The PDK used here is ASAP7 with modified .lib files: the timing, capacitance and power values were changed, while the .lef, .gds and wire RC files are unchanged. All results below are for the modified .lib, and differ from what the original PDK gives.

### config.mk
export PLATFORM = asap7
export DESIGN_NAME = page_alloc_enc
export DESIGN_NICKNAME = d
export VERILOG_FILES = /design/src/rtl/page_alloc_enc.sv
export SDC_FILE = /design/constraint.sdc
export NUM_CORES = 1
export LEC_CHECK = 0
export ABC_AREA = 1
export ABC_CLOCK_PERIOD_IN_PS = 860
export BUFFER_PORTS_ARGS = -buffer_cell BUFx2_ASAP7_75t_R
export CAP_MARGIN = 15
export CORE_UTILIZATION = 53
export CORNER = WC
export DETAILED_ROUTE_END_ITERATION = 16
export PLACE_DENSITY = 0.75
export SYNTH_ARGS = -nofsm -noshare
export SYNTH_HDL_FRONTEND = slang
export SYNTH_SLANG_ARGS = --single-unit
export WC_NLDM_LIB_FILES = /design/modified/asap7sc7p5t_AO_RVT_SS_nldm_211120.lib /design/modified/asap7sc7p5t_INVBUF_RVT_SS_nldm_220122.lib /design/modified/asap7sc7p5t_OA_RVT_SS_nldm_211120.lib /design/modified/asap7sc7p5t_SIMPLE_RVT_SS_nldm_211120.lib /design/modified/asap7sc7p5t_SEQ_RVT_SS_nldm_220123.lib
### constraint.sdc
# times in ps, capacitances in fF
create_clock -name i_clk -period 860 [get_ports i_clk]
set_clock_uncertainty 15 [all_clocks]
set_input_delay 172 -clock i_clk [delete_from_list [all_inputs] [get_ports i_clk]]
set_output_delay 172 -clock i_clk [all_outputs]
set_load 2 [all_outputs]
### src/rtl/page_alloc_enc.sv
// Page allocator: per-page bitmap, binary tree of free flags, and a
// top-down walk (one level per cycle) that picks and claims a free page.
module page_alloc_enc #(
  parameter  int PAGES = 16,
  localparam int LVLS  = $clog2(PAGES)
) (
  input  logic            i_clk,
  input  logic            i_rstn,
  output logic            o_rdy,
  input  logic            i_alloc_req,
  input  logic            i_inv,
  output logic            o_alloc_ack,
  output logic            o_alloc_fail,
  output logic [LVLS-1:0] o_alloc_page,
  input  logic            i_free_req,
  input  logic [LVLS-1:0] i_free_page,
  output logic            o_free_err,
  output logic [LVLS:0]   o_free_cnt,
  output logic            o_full,
  output logic            o_empty
);

  localparam int NODES = 2 * PAGES - 1;
  localparam int NW    = LVLS + 1;
  localparam int LW    = $clog2(LVLS + 1);

  typedef enum logic [1:0] {IDLE, SEARCH, COMMIT} state_t;

  state_t          state;
  logic [PAGES-1:0] bitmap;
  logic [LVLS:0]    free_cnt;
  logic [NW-1:0]    node;
  logic [LW-1:0]    lvl;
  logic [LVLS-1:0]  idx;
  logic             inv;

  logic [NODES-1:0] tree;
  logic [NW-1:0]    left_child;
  logic [NW-1:0]    right_child;
  logic             go_right;
  logic             free_hit;
  logic             full_after;

  // Heap-ordered tree: node n has children 2n+1 and 2n+2; leaves start at PAGES-1.
  always_comb begin
    tree = '0;
    for (int i = 0; i < PAGES; i++) begin
      tree[PAGES-1+i] = ~bitmap[i];
    end
    for (int n = PAGES - 2; n >= 0; n--) begin
      tree[n] = tree[2*n+1] | tree[2*n+2];
    end
  end

  assign left_child  = NW'({node, 1'b1});
  assign right_child = left_child + 1'b1;
  assign go_right    = inv ? tree[right_child] : ~tree[left_child];

  // A free accepted alongside an alloc counts toward the full check.
  assign free_hit   = bitmap[i_free_page];
  assign full_after = (free_cnt == '0) && !(i_free_req && free_hit);

  always_ff @(posedge i_clk) begin
    if (!i_rstn) begin
      state        <= IDLE;
      bitmap       <= '0;
      free_cnt     <= NW'(PAGES);
      node         <= '0;
      lvl          <= '0;
      idx          <= '0;
      inv          <= 1'b0;
      o_alloc_ack  <= 1'b0;
      o_alloc_fail <= 1'b0;
      o_alloc_page <= '0;
      o_free_err   <= 1'b0;
    end else begin
      o_alloc_ack <= 1'b0;
      o_free_err  <= 1'b0;
      case (state)
        IDLE: begin
          if (i_free_req) begin
            if (free_hit) begin
              bitmap[i_free_page] <= 1'b0;
              free_cnt            <= free_cnt + 1'b1;
            end else begin
              o_free_err <= 1'b1;
            end
          end
          if (i_alloc_req) begin
            inv <= i_inv;
            if (full_after) begin
              o_alloc_ack  <= 1'b1;
              o_alloc_fail <= 1'b1;
            end else begin
              state <= SEARCH;
              node  <= '0;
              lvl   <= '0;
              idx   <= '0;
            end
          end
        end
        SEARCH: begin
          node <= go_right ? right_child : left_child;
          idx  <= LVLS'({idx, go_right});
          lvl  <= lvl + 1'b1;
          if (lvl == LW'(LVLS - 1)) begin
            state <= COMMIT;
          end
        end
        COMMIT: begin
          bitmap[idx]  <= 1'b1;
          free_cnt     <= free_cnt - 1'b1;
          o_alloc_ack  <= 1'b1;
          o_alloc_fail <= 1'b0;
          o_alloc_page <= idx;
          state        <= IDLE;
        end
        default: state <= IDLE;
      endcase
    end
  end

  assign o_rdy      = (state == IDLE);
  assign o_free_cnt = free_cnt;
  assign o_full     = (free_cnt == '0);
  assign o_empty    = (free_cnt == NW'(PAGES));

  popcount_matches_cnt: assert property (@(posedge i_clk) disable iff (!i_rstn)
    $countones(bitmap) == (PAGES - int'(free_cnt)));

endmodule

### asap7_excerpts/config.mk
# Some lines of asap7/config.mk
# A value set with ?= is a default, which the design's own settings replace.
export DONT_USE_CELLS          = *x1p*_ASAP7* *xp*_ASAP7*
export DONT_USE_CELLS          += SDF* ICG*
export IO_PLACER_H             ?= M4
export IO_PLACER_V             ?= M5
export PLACE_DENSITY ?= 0.60
export MIN_ROUTING_LAYER       ?= M2
export MIN_CLK_ROUTING_LAYER   ?= M4
export MAX_ROUTING_LAYER       ?= M7
### asap7_excerpts/tech.lef
# Some lines of asap7/lef/asap7_tech_1x_201209.lef
LAYER M1
  TYPE ROUTING ;
  DIRECTION VERTICAL ;
  PITCH 0.036 ;
  WIDTH 0.018 ;
END M1
LAYER M2
  TYPE ROUTING ;
  DIRECTION HORIZONTAL ;
  WIDTH 0.018 ;
  PITCH 0.045 0.036 ;
END M2
LAYER M3
  TYPE ROUTING ;
  DIRECTION VERTICAL ;
  PITCH 0.036 ;
  WIDTH 0.018 ;
END M3
LAYER M4
  TYPE ROUTING ;
  DIRECTION HORIZONTAL ;
  PITCH 0.048 ;
  WIDTH 0.024 ;
END M4
LAYER M5
  TYPE ROUTING ;
  DIRECTION VERTICAL ;
  PITCH 0.048 ;
  WIDTH 0.024 ;
END M5
LAYER M6
  TYPE ROUTING ;
  DIRECTION HORIZONTAL ;
  PITCH 0.064 ;
  WIDTH 0.032 ;
END M6
LAYER M7
  TYPE ROUTING ;
  DIRECTION VERTICAL ;
  PITCH 0.064 ;
  WIDTH 0.032 ;
  TYPE ROUTING ;
  DIRECTION VERTICAL ;
END M7
# Some lines of asap7/lef/asap7sc7p5t_28_R_1x_220121a.lef
SITE asap7sc7p5t
  CLASS CORE ;
  SIZE 0.054 BY 0.270 ;
END asap7sc7p5t
### asap7_excerpts/setRC.tcl
# Some lines of asap7/setRC.tcl
# Resistance in kohm and capacitance in fF, per um of wire. Final timing uses extracted values instead.
set_layer_rc -layer M2 -resistance 4.62311E-02 -capacitance 1.84542E-01
set_layer_rc -layer M3 -resistance 3.63251E-02 -capacitance 1.53955E-01
set_layer_rc -layer M4 -resistance 2.03083E-02 -capacitance 1.89434E-01
set_layer_rc -layer M5 -resistance 1.93005E-02 -capacitance 1.71593E-01
set_layer_rc -layer M6 -resistance 1.18619E-02 -capacitance 1.76146E-01
set_layer_rc -layer M7 -resistance 1.25311E-02 -capacitance 1.47030E-01
set_wire_rc -signal -resistance 3.23151E-02 -capacitance 1.73323E-01
set_wire_rc -clock -resistance 5.13971E-02 -capacitance 1.44549E-01
### asap7_excerpts/modified/cells.lib
/* Modified .lib (not the original ASAP7 values) */
/* Excerpt of the modified library that the flow read. Cells: for some kinds of gate, the type with
   the most total area after synthesis (run 1). Some cells of the worst setup path after layout (run
   1) are included. Some of that path's arcs have their delay table, with only the index points near
   the path's slews and loads. Of an arc's conditions, only those that set its delay on the path are
   kept. The other tables are samples, cut to their first index points. Units and nominal
   conditions, the same in each file, are given once. Other cells, attributes and tables are
   omitted. */
/* /design/modified/asap7sc7p5t_AO_RVT_SS_nldm_211120.lib (modified) */
library (asap7sc7p5t_AO_RVT_SS_nldm_211120) {
  delay_model : table_lookup;
  capacitive_load_unit (1,ff);
  leakage_power_unit : "1pW";
  time_unit : "1ps";
  voltage_unit : "1V";
  nom_voltage : 0.63;
  lu_table_template (delay_template_7x7_x1) {
    variable_1 : input_net_transition;
    variable_2 : total_output_net_capacitance;
  }
  power_lut_template (power_template_7x7_x1) {
    variable_1 : input_transition_time;
    variable_2 : total_output_net_capacitance;
  }
  cell (AO32x1_ASAP7_75t_R) {
    area : 0.11664;
    pin (Y) {
      direction : output;
      function : "(A1 * A2 * A3) + (B1 * B2)";
      max_capacitance : 46.08;
      timing () {
        related_pin : "B1";
        timing_sense : positive_unate;
        timing_type : combinational;
        when : "(A1 * A2 * !A3 * B2)";
        cell_fall (delay_template_7x7_x1) {
          index_1 ("20, 40, 80");
          index_2 ("0.72, 1.44, 2.88");
          values ( \
            "28.6858, 31.9574, 37.3521", \
            "32.5219, 35.782, 41.1793", \
            "39.4531, 42.8093, 48.2829" \
          );
        }
      }
    }
    pin (A1) {
      direction : input;
      capacitance : 0.588392;
      rise_capacitance : 0.584774;
      fall_capacitance : 0.588392;
    }
    pin (A2) {
      direction : input;
      capacitance : 0.482396;
      rise_capacitance : 0.482396;
      fall_capacitance : 0.479017;
    }
    pin (A3) {
      direction : input;
      capacitance : 0.543254;
      rise_capacitance : 0.543254;
      fall_capacitance : 0.538441;
    }
    pin (B1) {
      direction : input;
      capacitance : 0.523394;
      rise_capacitance : 0.523394;
      fall_capacitance : 0.523098;
    }
    pin (B2) {
      direction : input;
      capacitance : 0.470098;
      rise_capacitance : 0.470098;
      fall_capacitance : 0.464819;
    }
  }
  cell (AOI21x1_ASAP7_75t_R) {
    area : 0.11664;
    leakage_power () {
      value : 4286.78;
    }
    pin (Y) {
      direction : output;
      function : "(!A1 * !B) + (!A2 * !B)";
      max_capacitance : 23.04;
      internal_power () {
        related_pin : "B";
        when : "(!A1 * !A2)";
        rise_power (power_template_7x7_x1) {
          index_1 ("5, 10, 20");
          index_2 ("0.36, 0.72, 1.44");
          values ( \
            "0.174567, 0.176705, 0.178784", \
            "0.171559, 0.172692, 0.175635", \
            "0.168087, 0.169203, 0.170503" \
          );
        }
      }
    }
    pin (A1) {
      direction : input;
      capacitance : 1.29711;
      rise_capacitance : 1.28622;
      fall_capacitance : 1.29711;
    }
    pin (A2) {
      direction : input;
      capacitance : 1.11554;
      rise_capacitance : 1.11554;
      fall_capacitance : 1.11271;
    }
    pin (B) {
      direction : input;
      capacitance : 1.3436;
      rise_capacitance : 1.3436;
      fall_capacitance : 1.34094;
    }
  }
}
/* /design/modified/asap7sc7p5t_INVBUF_RVT_SS_nldm_220122.lib (modified) */
library (asap7sc7p5t_INVBUF_RVT_SS_nldm_211120) {
  lu_table_template (delay_template_7x7_x1) {
    variable_1 : input_net_transition;
    variable_2 : total_output_net_capacitance;
  }
  cell (BUFx2_ASAP7_75t_R) {
    area : 0.0729;
    leakage_power () {
      value : 2772.27;
    }
    pin (Y) {
      direction : output;
      function : "A";
      max_capacitance : 92.16;
      timing () {
        related_pin : "A";
        timing_sense : positive_unate;
        timing_type : combinational;
        cell_rise (delay_template_7x7_x1) {
          index_1 ("5, 10");
          index_2 ("1.44, 2.88");
          values ( \
            "21.9664, 26.7343", \
            "23.6738, 28.463" \
          );
        }
      }
    }
    pin (A) {
      direction : input;
      capacitance : 0.450785;
      rise_capacitance : 0.450785;
      fall_capacitance : 0.450674;
    }
  }
  cell (INVx1_ASAP7_75t_R) {
    area : 0.04374;
    leakage_power () {
      value : 1555.75;
    }
    pin (Y) {
      direction : output;
      function : "!A";
      max_capacitance : 46.08;
      timing () {
        related_pin : "A";
        timing_sense : negative_unate;
        timing_type : combinational;
        cell_rise (delay_template_7x7_x1) {
          index_1 ("40, 80, 160");
          index_2 ("2.88, 5.76, 11.52, 23.04");
          values ( \
            "22.1435, 33.2081, 55.2104, 99.2274", \
            "29.9544, 42.3231, 64.3938, 108.272", \
            "40.3888, 57.7325, 82.707, 126.74" \
          );
        }
      }
    }
    pin (A) {
      direction : input;
      capacitance : 0.775546;
      rise_capacitance : 0.775546;
      fall_capacitance : 0.77467;
    }
  }
}
/* /design/modified/asap7sc7p5t_OA_RVT_SS_nldm_211120.lib (modified) */
library (asap7sc7p5t_OA_RVT_SS_nldm_211120) {
  lu_table_template (delay_template_7x7_x1) {
    variable_1 : input_net_transition;
    variable_2 : total_output_net_capacitance;
  }
  cell (OAI21x1_ASAP7_75t_R) {
    area : 0.11664;
    leakage_power () {
      value : 3455.67;
    }
    pin (Y) {
      direction : output;
      function : "(!A1 * !A2) + (!B)";
      max_capacitance : 46.08;
      timing () {
        related_pin : "A1";
        timing_sense : negative_unate;
        timing_type : combinational;
        cell_rise (delay_template_7x7_x1) {
          index_1 ("5, 10");
          index_2 ("0.72, 1.44");
          values ( \
            "11.7874, 15.4349", \
            "12.8879, 16.518" \
          );
        }
      }
    }
    pin (A1) {
      direction : input;
      capacitance : 0.98711;
      rise_capacitance : 0.98711;
      fall_capacitance : 0.977741;
    }
    pin (A2) {
      direction : input;
      capacitance : 0.839392;
      rise_capacitance : 0.839392;
      fall_capacitance : 0.837599;
    }
    pin (B) {
      direction : input;
      capacitance : 1.12086;
      rise_capacitance : 1.11997;
      fall_capacitance : 1.12086;
    }
  }
}
/* /design/modified/asap7sc7p5t_SIMPLE_RVT_SS_nldm_211120.lib (modified) */
library (asap7sc7p5t_SIMPLE_RVT_SS_nldm_211120) {
  lu_table_template (delay_template_7x7_x1) {
    variable_1 : input_net_transition;
    variable_2 : total_output_net_capacitance;
  }
  power_lut_template (power_template_7x7_x1) {
    variable_1 : input_transition_time;
    variable_2 : total_output_net_capacitance;
  }
  cell (AND3x1_ASAP7_75t_R) {
    area : 0.08748;
    leakage_power () {
      value : 2457.71;
    }
    pin (Y) {
      direction : output;
      function : "(A * B * C)";
      max_capacitance : 46.08;
      timing () {
        related_pin : "A";
        timing_sense : positive_unate;
        timing_type : combinational;
        cell_rise (delay_template_7x7_x1) {
          index_1 ("5, 10");
          index_2 ("0.72, 1.44");
          values ( \
            "32.0394, 37.8678", \
            "33.2488, 39.0428" \
          );
        }
      }
    }
    pin (A) {
      direction : input;
      capacitance : 0.521235;
      rise_capacitance : 0.519694;
      fall_capacitance : 0.521235;
    }
    pin (B) {
      direction : input;
      capacitance : 0.485576;
      rise_capacitance : 0.485576;
      fall_capacitance : 0.476885;
    }
    pin (C) {
      direction : input;
      capacitance : 0.484826;
      rise_capacitance : 0.484826;
      fall_capacitance : 0.474455;
    }
  }
  cell (FAx1_ASAP7_75t_R) {
    area : 0.20412;
    leakage_power () {
      value : 4023.7;
    }
    pin (CON) {
      direction : output;
      function : "(!A * !B) + (!A * !CI) + (!B * !CI)";
      max_capacitance : 46.08;
      timing () {
        related_pin : "A";
        timing_sense : negative_unate;
        timing_type : combinational;
        cell_rise (delay_template_7x7_x1) {
          index_1 ("5, 10, 20");
          index_2 ("0.72, 1.44, 2.88");
          values ( \
            "21.1876, 27.9657, 41.4081", \
            "22.4252, 29.2241, 42.6986", \
            "24.6114, 31.4344, 44.8963" \
          );
        }
      }
    }
    pin (SN) {
      direction : output;
      function : "(A * B * !CI) + (A * !B * CI) + (!A * B * CI) + (!A * !B * !CI)";
      max_capacitance : 46.08;
    }
    pin (A) {
      direction : input;
      capacitance : 1.86638;
      rise_capacitance : 1.86638;
      fall_capacitance : 1.86271;
    }
    pin (B) {
      direction : input;
      capacitance : 2.04214;
      rise_capacitance : 2.04101;
      fall_capacitance : 2.04214;
    }
    pin (CI) {
      direction : input;
      capacitance : 1.54967;
      rise_capacitance : 1.54457;
      fall_capacitance : 1.54967;
    }
  }
  cell (NAND2x1_ASAP7_75t_R) {
    area : 0.08748;
    leakage_power () {
      value : 1723.63;
    }
    pin (Y) {
      direction : output;
      function : "(!A) + (!B)";
      max_capacitance : 46.08;
    }
    pin (A) {
      direction : input;
      capacitance : 1.03589;
      rise_capacitance : 1.03589;
      fall_capacitance : 0.99951;
    }
    pin (B) {
      direction : input;
      capacitance : 1.03538;
      rise_capacitance : 1.03527;
      fall_capacitance : 1.03538;
    }
  }
  cell (NAND3x1_ASAP7_75t_R) {
    area : 0.16038;
    pin (Y) {
      direction : output;
      function : "(!A) + (!B) + (!C)";
      max_capacitance : 46.08;
      timing () {
        related_pin : "A";
        timing_sense : negative_unate;
        timing_type : combinational;
        cell_rise (delay_template_7x7_x1) {
          index_1 ("20, 40, 80");
          index_2 ("0.72, 1.44");
          values ( \
            "14.7021, 18.4534", \
            "19.3574, 23.845", \
            "25.7975, 31.8904" \
          );
        }
      }
      timing () {
        related_pin : "C";
        timing_sense : negative_unate;
        timing_type : combinational;
        cell_fall (delay_template_7x7_x1) {
          index_1 ("5, 10, 20");
          index_2 ("1.44, 2.88");
          values ( \
            "11.9298, 16.6568", \
            "13.1035, 17.8321", \
            "15.0224, 19.7697" \
          );
        }
      }
    }
    pin (A) {
      direction : input;
      capacitance : 1.34994;
      rise_capacitance : 1.3487;
      fall_capacitance : 1.34994;
    }
    pin (B) {
      direction : input;
      capacitance : 1.31164;
      rise_capacitance : 1.31164;
      fall_capacitance : 1.26253;
    }
    pin (C) {
      direction : input;
      capacitance : 1.25359;
      rise_capacitance : 1.25359;
      fall_capacitance : 1.19486;
    }
  }
  cell (NOR2x1_ASAP7_75t_R) {
    area : 0.08748;
    leakage_power () {
      value : 2542.76;
    }
    pin (Y) {
      direction : output;
      function : "(!A * !B)";
      max_capacitance : 46.08;
      timing () {
        related_pin : "B";
        timing_sense : negative_unate;
        timing_type : combinational;
        cell_fall (delay_template_7x7_x1) {
          index_1 ("40, 80, 160, 320");
          index_2 ("0.72, 1.44, 2.88, 5.76, 11.52, 23.04");
          values ( \
            "13.8005, 17.2871, 22.7329, 32.1908, 50.8982, 88.2062", \
            "18.6889, 23.5979, 31.0711, 42.4783, 61.1855, 98.4491", \
            "25.7539, 32.4498, 42.981, 58.7345, 82.0435, 119.72", \
            "36.0094, 45.0944, 59.6497, 80.8576, 113.493, 160.499" \
          );
        }
      }
      internal_power () {
        related_pin : "B";
        rise_power (power_template_7x7_x1) {
          index_1 ("5, 10");
          index_2 ("0.72, 1.44");
          values ( \
            "0.236363, 0.239803", \
            "0.230026, 0.234152" \
          );
        }
      }
    }
    pin (A) {
      direction : input;
      capacitance : 1.07183;
      rise_capacitance : 1.04092;
      fall_capacitance : 1.07183;
    }
    pin (B) {
      direction : input;
      capacitance : 1.08945;
      rise_capacitance : 1.08945;
      fall_capacitance : 1.08748;
    }
  }
  cell (OR3x1_ASAP7_75t_R) {
    area : 0.08748;
    leakage_power () {
      value : 2751.98;
    }
    pin (Y) {
      direction : output;
      function : "(A) + (B) + (C)";
      max_capacitance : 46.08;
      timing () {
        related_pin : "A";
        timing_sense : positive_unate;
        timing_type : combinational;
        cell_rise (delay_template_7x7_x1) {
          index_1 ("5, 10");
          index_2 ("0.72, 1.44");
          values ( \
            "14.6306, 18.3371", \
            "15.957, 19.6816" \
          );
        }
      }
    }
    pin (A) {
      direction : input;
      capacitance : 0.510736;
      rise_capacitance : 0.510736;
      fall_capacitance : 0.510048;
    }
    pin (B) {
      direction : input;
      capacitance : 0.47514;
      rise_capacitance : 0.469007;
      fall_capacitance : 0.47514;
    }
    pin (C) {
      direction : input;
      capacitance : 0.475624;
      rise_capacitance : 0.467316;
      fall_capacitance : 0.475624;
    }
  }
  cell (XOR2x2_ASAP7_75t_R) {
    area : 0.16038;
    leakage_power () {
      value : 6319.74;
    }
    pin (Y) {
      direction : output;
      function : "(A * !B) + (!A * B)";
      max_capacitance : 92.16;
      timing () {
        related_pin : "A";
        timing_sense : negative_unate;
        timing_type : combinational;
        when : "B";
        cell_rise (delay_template_7x7_x1) {
          index_1 ("5, 10, 20, 40");
          index_2 ("1.44, 2.88");
          values ( \
            "36.146, 40.7065", \
            "37.3824, 41.8969", \
            "39.9093, 44.4649", \
            "44.5735, 49.1234" \
          );
        }
      }
    }
    pin (A) {
      direction : input;
      capacitance : 0.931981;
      rise_capacitance : 0.861858;
      fall_capacitance : 0.931981;
    }
    pin (B) {
      direction : input;
      capacitance : 0.991272;
      rise_capacitance : 0.991272;
      fall_capacitance : 0.982467;
    }
  }
}
/* /design/modified/asap7sc7p5t_SEQ_RVT_SS_nldm_220123.lib (modified) */
library (asap7sc7p5t_SEQ_RVT_SS_nldm_220123) {
  lu_table_template (delay_template_7x7) {
    variable_1 : input_net_transition;
    variable_2 : total_output_net_capacitance;
  }
  power_lut_template (passive_power_template_7x1) {
    variable_1 : input_transition_time;
  }
  cell (DFFHQNx1_ASAP7_75t_R) {
    area : 0.2916;
    leakage_power () {
      value : 4218.64;
    }
    pin (QN) {
      direction : output;
      function : "IQN";
      max_capacitance : 46.08;
      timing () {
        related_pin : "CLK";
        timing_sense : non_unate;
        timing_type : rising_edge;
        cell_fall (delay_template_7x7) {
          index_1 ("20, 40, 80, 160");
          index_2 ("11.52, 23.04");
          values ( \
            "96.3283, 134.031", \
            "100.876, 138.545", \
            "107.894, 145.566", \
            "117.764, 155.435" \
          );
        }
      }
    }
    pin (CLK) {
      direction : input;
      capacitance : 0.410907;
      rise_capacitance : 0.410842;
      fall_capacitance : 0.410907;
      internal_power () {
        when : "(!D * !QN)";
        fall_power (passive_power_template_7x1) {
          index_1 ("5, 10, 20");
          values ( \
            "0.347503, 0.345883, 0.342729" \
          );
        }
      }
    }
    pin (D) {
      direction : input;
      capacitance : 0.482748;
      rise_capacitance : 0.482748;
      fall_capacitance : 0.477164;
    }
    ff (IQN,IQNN) {
      clocked_on : "CLK";
      next_state : "!D";
    }
  }
}
# results with the modified .lib
Cells and area after synthesis (run 1), for the excerpt's cell types
- instances and area (cell type ; count ; area (µm²)):
    DFFHQNx1 ; 42 ; 12.247
    NOR2x1 ; 61 ; 5.336
    AOI21x1 ; 44 ; 5.132
    NAND2x1 ; 42 ; 3.674
    OAI21x1 ; 25 ; 2.916
    OR3x1 ; 32 ; 2.799
    INVx1 ; 63 ; 2.756
    BUFx2 ; 34 ; 2.479
    XOR2x2 ; 9 ; 1.443
    AND3x1 ; 13 ; 1.137
    NAND3x1 ; 4 ; 0.642
    AO32x1 ; 2 ; 0.233
    FAx1 ; 1 ; 0.204
    other types (19) ; 135 ; 16.213
    total ; 507 ; 57.212

Slew, load and delay along the final worst setup path (run 1)
With extracted wires. A load is pins plus wire; the timer also models wire resistance, so a delay can differ from the table's value at that load.
- path type: register to register
- launch clock arrival: 70.0 ps
- arc by arc (cell type ; arc ; edge in and out ; input wire delay (ps) ; slew at the input (ps) ; output load (fF) ; cell delay (ps) ; output arrival (ps)):
    DFFHQNx1 ; CLK to QN ; rise to fall ; 0.0 ; 53.2 ; 19.99 ; 127.4 ; 197.4
    INVx1 ; A to Y ; fall to rise ; 2.2 ; 155.1 ; 4.48 ; 49.0 ; 248.7
    NOR2x1 ; B to Y ; rise to fall ; 0.3 ; 64.0 ; 20.31 ; 83.3 ; 332.2
    INVx1 ; A to Y ; fall to rise ; 4.1 ; 152.8 ; 19.53 ; 109.6 ; 446.0
    NOR2x1 ; B to Y ; rise to fall ; 1.4 ; 184.9 ; 0.65 ; 26.6 ; 474.1
    AO32x1 ; B1 to Y ; fall to fall ; 0.0 ; 27.7 ; 1.09 ; 31.8 ; 505.9
    XOR2x2 ; A to Y ; fall to rise ; 0.1 ; 13.8 ; 1.29 ; 37.8 ; 543.9
    NAND3x1 ; C to Y ; rise to fall ; 0.1 ; 14.2 ; 1.47 ; 14.0 ; 557.9
    NAND3x1 ; A to Y ; fall to rise ; 0.1 ; 36.7 ; 0.63 ; 18.0 ; 576.1
- data arrival time: 576.1 ps
- required time: 897.0 ps
- setup slack: 320.9 ps

# results with the modified .lib
==> results of run 1 <==
==> power breakdown <==
group / internal [mW] / leakage, nW / switching, mW / total, mW
Combinational: 0.00709 / 1160 / 0.0167 / 0.0249
Sequential: 0.0362 / 145 / 0.00358 / 0.0399
Clock: 0.0167 / 24.4 / 0.0144 / 0.0311
==> Yosys cell counts (3+ instances only) <==
master | n | area [um2]
INVx1_ASAP7_75t_R | 63 | 2.76
NOR2x1_ASAP7_75t_R | 61 | 5.34
AO21x1_ASAP7_75t_R | 46 | 4.02
AOI21x1_ASAP7_75t_R | 44 | 5.13
DFFHQNx1_ASAP7_75t_R | 42 | 12.2
NAND2x1_ASAP7_75t_R | 42 | 3.67
BUFx2_ASAP7_75t_R | 34 | 2.48
OR3x1_ASAP7_75t_R | 32 | 2.80
OAI21x1_ASAP7_75t_R | 25 | 2.92
NAND2x2_ASAP7_75t_R | 20 | 2.92
AND3x1_ASAP7_75t_R | 13 | 1.14
NOR3x1_ASAP7_75t_R | 11 | 1.76
OA21x2_ASAP7_75t_R | 11 | 1.12
XOR2x2_ASAP7_75t_R | 9 | 1.44
NOR2x2_ASAP7_75t_R | 7 | 1.02
INVx2_ASAP7_75t_R | 6 | 0.350
AOI22x1_ASAP7_75t_R | 5 | 0.729
BUFx3_ASAP7_75t_R | 5 | 0.437
BUFx6f_ASAP7_75t_R | 5 | 0.729
NAND3x1_ASAP7_75t_R | 4 | 0.642
AO31x2_ASAP7_75t_R | 3 | 0.700
AOI211x1_ASAP7_75t_R | 3 | 0.525
BUFx12f_ASAP7_75t_R | 3 | 0.787
OA211x2_ASAP7_75t_R | 3 | 0.350
==> registers in the layout, summed over array words and instances (netlist names) <==
name,flops
node,4
lvl,3
state,2
idx,4
inv,1
o_alloc_fail,1
o_alloc_page,4
bitmap,16
o_free_err,1
o_free_cnt,5
o_alloc_ack,1
==> worst max-delay path by stage <==
stage	slack, ps	cells past startpoint	to
floorplan	425	12	o_free_cnt[0]$_SDFFE_PN0P_
global placement	264	13	o_free_cnt[0]$_SDFFE_PN0P_
detailed placement	257	13	o_free_cnt[0]$_SDFFE_PN0P_
CTS	323	8	o_free_cnt[4]$_SDFFE_PN1P_
global route	300	8	o_free_cnt[4]$_SDFFE_PN1P_
finish	321	8	o_free_cnt[4]$_SDFFE_PN1P_
==> metal layers <==
metal | vias to the layer above | track usage [%] | wire length (um)
M7 | - | 0 | 0
M5 | 0 | 0.980 | 12
M6 | 0 | 0 | 0
M1 | 1598 | - | -
M3 | 230 | 17.0 | 507
M2 | 2176 | 22.1 | 458
M4 | 14 | 2.29 | 98
==> worst max-delay path, stage by stage (launching register included) <==
cell                  delay, ps
DFFHQNx1_ASAP7_75t_R        127
INVx1_ASAP7_75t_R            49
NOR2x1_ASAP7_75t_R           83
INVx1_ASAP7_75t_R           110
NOR2x1_ASAP7_75t_R           27
AO32x1_ASAP7_75t_R           32
XOR2x2_ASAP7_75t_R           38
NAND3x1_ASAP7_75t_R          14
NAND3x1_ASAP7_75t_R          18
==> layout by cell type, fill, tap and decap left out, types with 5 or more instances in the layout <==
cell,count
INVx1_ASAP7_75t_R,62
NOR2x1_ASAP7_75t_R,61
AO21x1_ASAP7_75t_R,46
AOI21x1_ASAP7_75t_R,44
NAND2x1_ASAP7_75t_R,42
DFFHQNx1_ASAP7_75t_R,42
OR3x1_ASAP7_75t_R,32
BUFx2_ASAP7_75t_R,29
OAI21x1_ASAP7_75t_R,25
NAND2x2_ASAP7_75t_R,20
AND3x1_ASAP7_75t_R,13
OA21x2_ASAP7_75t_R,11
NOR3x1_ASAP7_75t_R,11
XOR2x2_ASAP7_75t_R,9
INVx2_ASAP7_75t_R,8
NOR2x2_ASAP7_75t_R,7
AOI22x1_ASAP7_75t_R,5
==> cells by family (layout without fill, tap and decap cells) <==
family,after synthesis,count (layout)
flip-flops,42,42
buffers and inverters,117,102
AND/OR/NAND/NOR,194,194
adder cells (fa/ha/maj),1,1
XOR/XNOR,9,9
AO/OA/AOI/OAI,144,144
==> area by class of cell <==
type / count / area, um2 / area share, %
multi-input combinational: 348 / 37.4 / 64.7
sequential: 42 / 12.2 / 21.2
inverter: 70 / 3.19 / 5.53
tap: 76 / 2.22 / 3.84
timing repair buffer: 24 / 1.76 / 3.06
clock buffer: 7 / 0.875 / 1.52
clock inverter: 1 / 0.0583 / 0.101
==> metrics by stage <==
step / util (%) / hold WS (ps) / instances / setup slack (ps) / power (mW)
after detailed placement: 53.7 / 47.5 / 560 / 257 / 0.0662
after global placement: 53.7 / 49.2 / 560 / 264 / 0.0659
final: 54.5 / 47.2 / 568 / 321 / 0.0960
after global routing: 54.5 / 49.8 / 568 / 300 / 0.0985
after floorplan: - / 45.7 / 507 / 425 / 0.0657
after CTS: 54.5 / 47.2 / 568 / 323 / 0.0962
==> results_tabular.tex, run 1 <==
\begin{tabular}{lr}
\hline
Metric & Value \\
\hline
\multicolumn{2}{l}{\textbf{Logic synthesis}} \\
\quad Synthesized instance count & 507 \\
\quad Total number of yosys warnings & 1 \\
\quad Share of the synthesized area in compound gates (AO/OA/AOI/OAI) & 28.0\% \\
\quad Number of synthesized register bits & 42 \\
\quad Post-synthesis average cell area & 0.113 um2 \\
\quad Synthesized-area fraction occupied by and/or/nand/nor cells & 34.4\% \\
\quad Synthesized-area fraction occupied by xor and xnor cells & 2.52\% \\
\quad Library cells used by synthesis & 32 \\
\quad Cell Area, Synth & 57.2 um2 \\
\quad Portion of the post-synthesis area used by sequential elements & 21.4\% \\
\quad Net count after synthesis & 517 \\
\quad Commonest register cell after synthesis & DFFHQNx1\_ASAP7\_75t\_R \\
\quad Main combinational cell family by area after synthesis & simple AND/OR/NAND/NOR gates \\
\quad Async set-reset flop share out of synthesis & 0\% \\
\quad Adder-cell area share of the yosys netlist & 0.357\% \\
\multicolumn{2}{l}{\textbf{Routing}} \\
\quad Final antenna-violating net count & 0 \\
\quad Vias per cell & 7.07 \\
\quad Routed WL & 1080 um \\
\quad Via Count & 4,018 \\
\quad Length of the first detailed-routing pass in iterations & 4 \\
\quad Drt first-iter violations & 81 \\
\quad Average wire per standard cell & 1.90 um \\
\quad Remaining DRCs & 0 \\
\multicolumn{2}{l}{\textbf{Layout}} \\
\quad Fill cell instance count of the final layout & 572 \\
\quad Number of diodes added for antenna fixing & 0 \\
\quad Layout cell share with drive strength beyond 1 & 19.5\% \\
\quad Area grow syn2layout & 0.866\% \\
\quad Nets & 501 \\
\quad Area of all placed cells without fillers & 57.7 um2 \\
\multicolumn{2}{l}{\textbf{Placement}} \\
\quad \# port buffers & 23 \\
\quad Final HPWL DP & 821 um \\
\quad Placed instance area & 56.8 um2 \\
\quad Global placement routability congestion & 0.578 \\
\multicolumn{2}{l}{\textbf{Floorplanning}} \\
\quad Placement Rows & 38 \\
\quad Die area & 153 um2 \\
\quad Core box area & 106 um2 \\
\quad Effective utilization at floorplan & 54.1\% \\
\quad Chip height & 12.4 um \\
\quad \# IOs & 24 \\
\quad Die extent in x & 12.4 um \\
\multicolumn{2}{l}{\textbf{Clocking}} \\
\quad Worst skew pair latency & 72 ps \\
\quad Depth of the CTS H-tree & 2 \\
\quad Cts repair resizes & 0 \\
\quad CTS tree & built \\
\quad Clock buffer count from CTS & 5 \\
\quad Sinks on Clock Net & 42 \\
\quad Number of buffers inserted for hold repair after clock tree synthesis & 0 \\
\quad Clock tree buffer depth & 2 \\
\quad Clock transition at the register clock pins on the worst setup and hold paths after CTS & 53 ps \\
\quad Number of buffers added for setup after CTS & 0 \\
\quad Root Buffer Master & BUFx2\_ASAP7\_75t\_R \\
\multicolumn{2}{l}{\textbf{Global route}} \\
\quad Pin count of the biggest net entering global routing & 32 \\
\quad Global-route wire length before repair & 1750 um \\
\quad Gr usage total & 8.70\% \\
\quad Total overflow reported by the global router & 0 \\
\quad Number of global-route vias before repair & 3,721 \\
\multicolumn{2}{l}{\textbf{Status}} \\
\quad Status & completed \\
\multicolumn{2}{l}{\textbf{STA}} \\
\quad Count of final setup violators & 0 \\
\quad Final period utilization & 62.7\% \\
\quad Fin. Hold Viols & 0 \\
\quad Unrepaired setup endpoints after global routing & false \\
\quad Minimum clock period after layout & 539 ps \\
\quad Slew of the pin with the lowest slew margin & 246 ps \\
\quad Slew margin rel. & 23.0\% \\
\quad Highest achievable clock rate & 1850 MHz \\
\quad Pins Over Slew Limit & 0 \\
\quad Setup TNS & 0 ps \\
\multicolumn{2}{l}{\textbf{Setup path}} \\
\quad Type of destination of the critical path & flip-flop \\
\quad Data required, critical path & 897 ps \\
\quad Depth of the worst register-to-register path & 8 \\
\quad Startpoint of the worst setup timing path & state[0]\$\_SDFFE\_PN0P\_ \\
\quad Crit-path max FO & 25 \\
\quad Worst endpoint data arrival time & 576 ps \\
\quad Launching element type of the critical path & flip-flop \\
\quad Destination of the worst register-to-register timing path & o\_free\_cnt[4]\$\_SDFFE\_PN1P\_ \\
\quad Internal reg-to-reg setup slack & 321 ps \\
\quad RR Startpoint & state[0]\$\_SDFFE\_PN0P\_ \\
\quad Crit Path Category & flip-flop to flip-flop \\
\multicolumn{2}{l}{\textbf{Min path}} \\
\quad Start point of the worst hold path & o\_alloc\_fail\$\_SDFFE\_PN0P\_ \\
\quad Worst-case hold path end point & o\_alloc\_fail\$\_SDFFE\_PN0P\_ \\
\quad Tightest Hold Check Type & flip-flop to flip-flop \\
\quad Instance count along the most critical hold path & 2 \\
\multicolumn{2}{l}{\textbf{Job}} \\
\quad Max Cap Viol & 0 \\
\multicolumn{2}{l}{\textbf{Power}} \\
\quad Leakage power & 1330 nW \\
\quad Peak supply drop & 972 uV \\
\quad Power per cell area & 1660 nW/um2 \\
\hline
\end{tabular}
Note: power is estimated with default switching activity, not from simulation.
==> inputs of run 2 (changes only) <==
ABC_CLOCK_PERIOD_IN_PS = 440   (was 860)
PLACE_DENSITY = 0.77   (was 0.75)
clock period = 440 ps   (was 860 ps; I/O delays follow)
# results with the modified .lib
==> results_tabular.tex, run 2 (synthesis gave the netlist of run 1 again) <==
\begin{tabular}{lr}
\hline
Metric & Value \\
\hline
\multicolumn{2}{l}{\textbf{Clocking}} \\
\quad CTS tree & built \\
\quad Number of buffers added for setup after CTS & 0 \\
\quad Cts repair resizes & 0 \\
\quad Worst skew pair latency & 72 ps \\
\quad Clock buffer count from CTS & 5 \\
\quad Depth of the CTS H-tree & 2 \\
\quad Clock transition at the register clock pins on the worst setup and hold paths after CTS & 51 ps \\
\quad Number of buffers inserted for hold repair after clock tree synthesis & 0 \\
\quad Root Buffer Master & BUFx2\_ASAP7\_75t\_R \\
\quad Clock tree buffer depth & 2 \\
\quad Sinks on Clock Net & 42 \\
\multicolumn{2}{l}{\textbf{Layout}} \\
\quad Utilization of the core after routing & 54.9\% \\
\quad Highest-count cells in the layout ignoring fill and taps & 62 x INVx1\_ASAP7\_75t\_R, 61 x NOR2x1\_ASAP7\_75t\_R, 46 x AO21x1\_ASAP7\_75t\_R \\
\quad Area grow syn2layout & 1.61\% \\
\quad Fill cell instance count of the final layout & 567 \\
\quad Number of diodes added for antenna fixing & 0 \\
\quad Layout cell share with drive strength beyond 1 & 20.8\% \\
\quad Multi-input logic area & 37.4 um2 \\
\quad Nets & 510 \\
\quad Register Area & 12.2 um2 \\
\quad Flip-flop count of the largest register after layout & 16 \\
\quad Reg with most FFs & bitmap \\
\quad Area of all placed cells without fillers & 58.1 um2 \\
\quad Leading cell type in the layout, fill and taps excluded & INVx1\_ASAP7\_75t\_R \\
\multicolumn{2}{l}{\textbf{Placement}} \\
\quad \# port buffers & 23 \\
\quad Final HPWL DP & 820 um \\
\quad Worst-case setup slack after placement & 29.5 ps \\
\quad Placed instance area & 57.6 um2 \\
\quad Global placement routability congestion & 0.621 \\
\multicolumn{2}{l}{\textbf{STA}} \\
\quad Hold Slack & 37.3 ps \\
\quad Minimum clock period after layout & 381 ps \\
\quad Highest achievable clock rate & 2620 MHz \\
\quad Pins Over Slew Limit & 0 \\
\quad Slew of the pin with the lowest slew margin & 138 ps \\
\quad Count of final setup violators & 0 \\
\quad Final period utilization & 86.6\% \\
\quad Fin. Hold Viols & 0 \\
\quad Slew margin rel. & 57.0\% \\
\quad Fin worst setup slack & 59.0 ps \\
\quad Setup TNS & 0 ps \\
\quad Unrepaired setup endpoints after global routing & false \\
\multicolumn{2}{l}{\textbf{Setup path}} \\
\quad Crit-path max FO & 6 \\
\quad Library cell contributing the largest single delay on the critical path & DFFHQNx1\_ASAP7\_75t\_R \\
\quad Type of destination of the critical path & output pin \\
\quad Crit Path Category & flip-flop to output pin \\
\quad Delay of the slowest critical-path stage & 61 ps \\
\quad Launching element type of the critical path & flip-flop \\
\quad Data required, critical path & 337 ps \\
\quad Worst endpoint data arrival time & 278 ps \\
\quad Series of cell instances along the critical path & INVx1 -> OR3x1 -> OR3x1 -> INVx1 -> BUFx2 \\
\multicolumn{2}{l}{\textbf{Floorplanning}} \\
\quad Placement Rows & 38 \\
\quad Core box area & 106 um2 \\
\quad Die area & 153 um2 \\
\quad Die extent in x & 12.4 um \\
\quad \# IOs & 24 \\
\quad Effective utilization at floorplan & 54.1\% \\
\quad Chip height & 12.4 um \\
\multicolumn{2}{l}{\textbf{Power}} \\
\quad Power per cell area & 2890 nW/um2 \\
\quad Peak supply drop & 1140 uV \\
\quad Leakage power & 1350 nW \\
\multicolumn{2}{l}{\textbf{Global route}} \\
\quad Number of global-route vias before repair & 3,737 \\
\quad Total overflow reported by the global router & 0 \\
\quad Pin count of the biggest net entering global routing & 23 \\
\quad Gr usage total & 8.83\% \\
\quad Global-route wire length before repair & 1770 um \\
\multicolumn{2}{l}{\textbf{Routing}} \\
\quad Routed WL & 1080 um \\
\quad Drt first-iter violations & 40 \\
\quad Length of the first detailed-routing pass in iterations & 3 \\
\quad Via Count & 4,115 \\
\quad Vias per cell & 7.14 \\
\quad Average wire per standard cell & 1.87 um \\
\quad Remaining DRCs & 0 \\
\quad Final antenna-violating net count & 0 \\
\multicolumn{2}{l}{\textbf{Status}} \\
\quad Status & completed \\
\multicolumn{2}{l}{\textbf{Job}} \\
\quad Max Cap Viol & 0 \\
\multicolumn{2}{l}{\textbf{Min path}} \\
\quad Tightest Hold Check Type & primary input to flip-flop \\
\hline
\end{tabular}
[run 2: cell types whose count changed in the layout (fill, tap and decap cells not counted)]
cell                previous run  this run
INVx2_ASAP7_75t_R              8         7
BUFx24_ASAP7_75t_R             1         0
BUFx3_ASAP7_75t_R              1         9
BUFx2_ASAP7_75t_R             29        30
BUFx6f_ASAP7_75t_R             0         1
[run 2: report_power, final]
group / total [mW] / switching, mW / internal, mW
Sequential: 0.0737 / 0.00281 / 0.0708
Clock: 0.0408 / 0.0267 / 0.0141
Combinational: 0.0536 / 0.0371 / 0.0153
Total: 0.168 / 0.0666 / 0.100
[run 2: critical path, delay by kind of cell, from the launching register on]
kind | cells | cell delay [ps]
and+or+nand+nor | 2 | 82
buffers and inverters | 3 | 63
DFF | 1 | 61
[run 2: layout make-up]
| class | instances | area share (%) |
|---|---|---|
| multi-input cells | 348 | 64.3 |
| flip-flops and latches | 42 | 21.1 |
| inverters | 70 | 5.49 |
| repair buffers | 33 | 4.49 |
| well taps | 76 | 3.81 |
| clock buffers | 7 | 0.878 |
[run 2: path summary, 6_finish.rpt]
path | startpoint | endpoint | slack (ps) | cells past startpoint
setup reg to reg | node[1]$_SDFFE_PN0P_ | node[0]$_SDFFE_PN0P_ | 82 | 10
setup / recovery | o_free_cnt[0]$_SDFFE_PN0P_ | o_full | 59 | 5
hold / removal | i_free_req | o_free_err$_SDFF_PN0_ | 37 | 2
hold reg to reg | o_alloc_fail$_SDFFE_PN0P_ | o_alloc_fail$_SDFFE_PN0P_ | 49 | 2
[run 2: stage by stage]
step                      power, mW  instances
final                         0.168        576
after CTS                     0.168        576
after global placement        0.130        569
after global routing          0.173        576
after floorplan               0.127        507
after detailed placement      0.130        569
[run 2: layer usage]
metal	track usage, %	routed length, um	up-vias
M5	1.74	18	0
M3	18.1	539	222
M6	0	0	0
M7	0	0	-
M1	-	-	1615
M4	1.95	102	14
M2	21.0	418	2264
==> inputs of run 3 (changes only) <==
ABC_CLOCK_PERIOD_IN_PS = 430   (was 440)
PLACE_DENSITY = 0.75   (was 0.77)
clock period = 430 ps   (was 440 ps; I/O delays follow)
# results with the modified .lib
==> results_tabular.tex, run 3 (synthesis gave the netlist of run 1 again) <==
\begin{tabular}{lr}
\hline
Metric & Value \\
\hline
\multicolumn{2}{l}{\textbf{Setup path}} \\
\quad Destination of the worst register-to-register timing path & node[2]\$\_SDFFE\_PN0P\_ \\
\quad Launching element type of the critical path & flip-flop \\
\quad Startpoint of the worst setup timing path & o\_free\_cnt[2]\$\_SDFFE\_PN0P\_ \\
\quad Worst endpoint data arrival time & 281 ps \\
\quad Data required, critical path & 329 ps \\
\quad Depth of the worst register-to-register path & 11 \\
\quad Crit-path max FO & 5 \\
\quad Crit Path Category & flip-flop to output pin \\
\quad Internal reg-to-reg setup slack & 67 ps \\
\quad RR Startpoint & node[1]\$\_SDFFE\_PN0P\_ \\
\quad Type of destination of the critical path & output pin \\
\multicolumn{2}{l}{\textbf{STA}} \\
\quad Setup TNS & 0 ps \\
\quad Count of final setup violators & 0 \\
\quad Slew of the pin with the lowest slew margin & 135 ps \\
\quad Highest achievable clock rate & 2620 MHz \\
\quad Hold Slack & 33.2 ps \\
\quad Pins Over Slew Limit & 0 \\
\quad Unrepaired setup endpoints after global routing & false \\
\quad Final period utilization & 88.7\% \\
\quad Slew margin rel. & 57.8\% \\
\quad Fin. Hold Viols & 0 \\
\quad Minimum clock period after layout & 382 ps \\
\multicolumn{2}{l}{\textbf{Layout}} \\
\quad Post-Layout Cell Count & 578 \\
\quad Number of diodes added for antenna fixing & 0 \\
\quad Area grow syn2layout & 2.60\% \\
\quad Flip-flop count of the largest register after layout & 16 \\
\quad Area of all placed cells without fillers & 58.7 um2 \\
\quad Layout cell share with drive strength beyond 1 & 21.1\% \\
\quad Utilization of the core after routing & 55.5\% \\
\quad Leading cell type in the layout, fill and taps excluded & INVx1\_ASAP7\_75t\_R \\
\quad Reg with most FFs & bitmap \\
\quad Nets & 511 \\
\quad Highest-count cells in the layout ignoring fill and taps & 62 x INVx1\_ASAP7\_75t\_R, 61 x NOR2x1\_ASAP7\_75t\_R, 46 x AO21x1\_ASAP7\_75t\_R \\
\multicolumn{2}{l}{\textbf{Min path}} \\
\quad Tightest Hold Check Type & primary input to flip-flop \\
\quad Start point of the worst hold path & i\_free\_req \\
\quad Instance count along the most critical hold path & 2 \\
\quad Worst-case hold path end point & o\_free\_err\$\_SDFF\_PN0\_ \\
\multicolumn{2}{l}{\textbf{Placement}} \\
\quad Placed instance area & 57.8 um2 \\
\quad Global placement routability congestion & 0.580 \\
\quad Final HPWL DP & 820 um \\
\quad Placed cell count & 570 \\
\quad \# port buffers & 23 \\
\multicolumn{2}{l}{\textbf{Floorplanning}} \\
\quad \# IOs & 24 \\
\quad Core box area & 106 um2 \\
\quad Chip height & 12.4 um \\
\quad Effective utilization at floorplan & 54.1\% \\
\quad Placement Rows & 38 \\
\quad Die area & 153 um2 \\
\quad Die extent in x & 12.4 um \\
\multicolumn{2}{l}{\textbf{Global route}} \\
\quad Total overflow reported by the global router & 0 \\
\quad Pin count of the biggest net entering global routing & 23 \\
\quad Global-route wire length before repair & 1750 um \\
\quad Gr usage total & 8.71\% \\
\quad Number of global-route vias before repair & 3,718 \\
\multicolumn{2}{l}{\textbf{Clocking}} \\
\quad Sinks on Clock Net & 42 \\
\quad Clock buffer count from CTS & 5 \\
\quad Number of buffers inserted for hold repair after clock tree synthesis & 0 \\
\quad Clock tree buffer depth & 2 \\
\quad Cts repair resizes & 0 \\
\quad Depth of the CTS H-tree & 2 \\
\quad CTS tree & built \\
\quad Root Buffer Master & BUFx2\_ASAP7\_75t\_R \\
\quad Number of buffers added for setup after CTS & 0 \\
\quad Clock transition at the register clock pins on the worst setup and hold paths after CTS & 58 ps \\
\quad Worst skew pair latency & 73 ps \\
\multicolumn{2}{l}{\textbf{Routing}} \\
\quad Length of the first detailed-routing pass in iterations & 4 \\
\quad Routed WL & 1040 um \\
\quad M3 wire len & 504 um \\
\quad DR WL M4 & 97 um \\
\quad Average wire per standard cell & 1.80 um \\
\quad Vias per cell & 6.83 \\
\quad Drt first-iter violations & 21 \\
\quad Final antenna-violating net count & 0 \\
\quad Remaining DRCs & 0 \\
\quad Via Count & 3,947 \\
\quad Total routed wire length on the M2 layer & 420 um \\
\multicolumn{2}{l}{\textbf{Power}} \\
\quad Peak supply drop & 1980 uV \\
\quad Power per cell area & 3290 nW/um2 \\
\quad Leakage power & 1370 nW \\
\multicolumn{2}{l}{\textbf{Status}} \\
\quad Status & completed \\
\multicolumn{2}{l}{\textbf{Job}} \\
\quad Max Cap Viol & 0 \\
\hline
\end{tabular}
run 3: critical path, cell delays in order (launching register included):
cell,delay (ps)
DFFHQNx1_ASAP7_75t_R,68
INVx1_ASAP7_75t_R,21
OR3x1_ASAP7_75t_R,39
OR3x1_ASAP7_75t_R,42
INVx1_ASAP7_75t_R,10
BUFx2_ASAP7_75t_R,27
run 3: layout make-up:
type	count	area (um2)
clock buffers	7	0.875
clock inverters	1	0.0583
fillers	559	47.1
inverters	70	3.19
multi-input cells	348	37.4
flip-flops and latches	42	12.2
well taps	76	2.22
repair buffers	34	2.76
run 3: worst max-delay path by stage:
stage                                 endpoint  slack [ps]  cells after the start
floorplan           o_free_cnt[4]$_SDFFE_PN1P_          66                     11
global placement    o_free_cnt[4]$_SDFFE_PN1P_          34                     11
detailed placement      bitmap[7]$_SDFFE_PN0P_          30                     13
CTS                                     o_full          47                      5
global route                            o_full          34                      5
finish                                  o_full          48                      5
run 3: power by group:
group / switching, mW / leakage, nW / total [mW] / internal, mW
Clock: 0.0289 / 24.4 / 0.0624 / 0.0335
Sequential: 0.00293 / 145 / 0.0755 / 0.0724
Combinational: 0.0377 / 1200 / 0.0549 / 0.0160
run 3: through the flow:
stage          setup slack (ps)  power, mW
2_1_floorplan              66.2      0.130
3_3_place_gp               33.6      0.133
3_5_place_dp               29.9      0.134
4_1_cts                    47.4      0.194
5_1_grt                    34.0      0.199
6_report                   48.5      0.193
run 3: layer usage:
layer | up-vias | GRT usage [%]
M4 | 13 | 2.11
M2 | 2107 | 21.0
M3 | 207 | 17.7
M6 | 0 | 0
M1 | 1618 | -
M7 | - | 0
M5 | 2 | 1.39
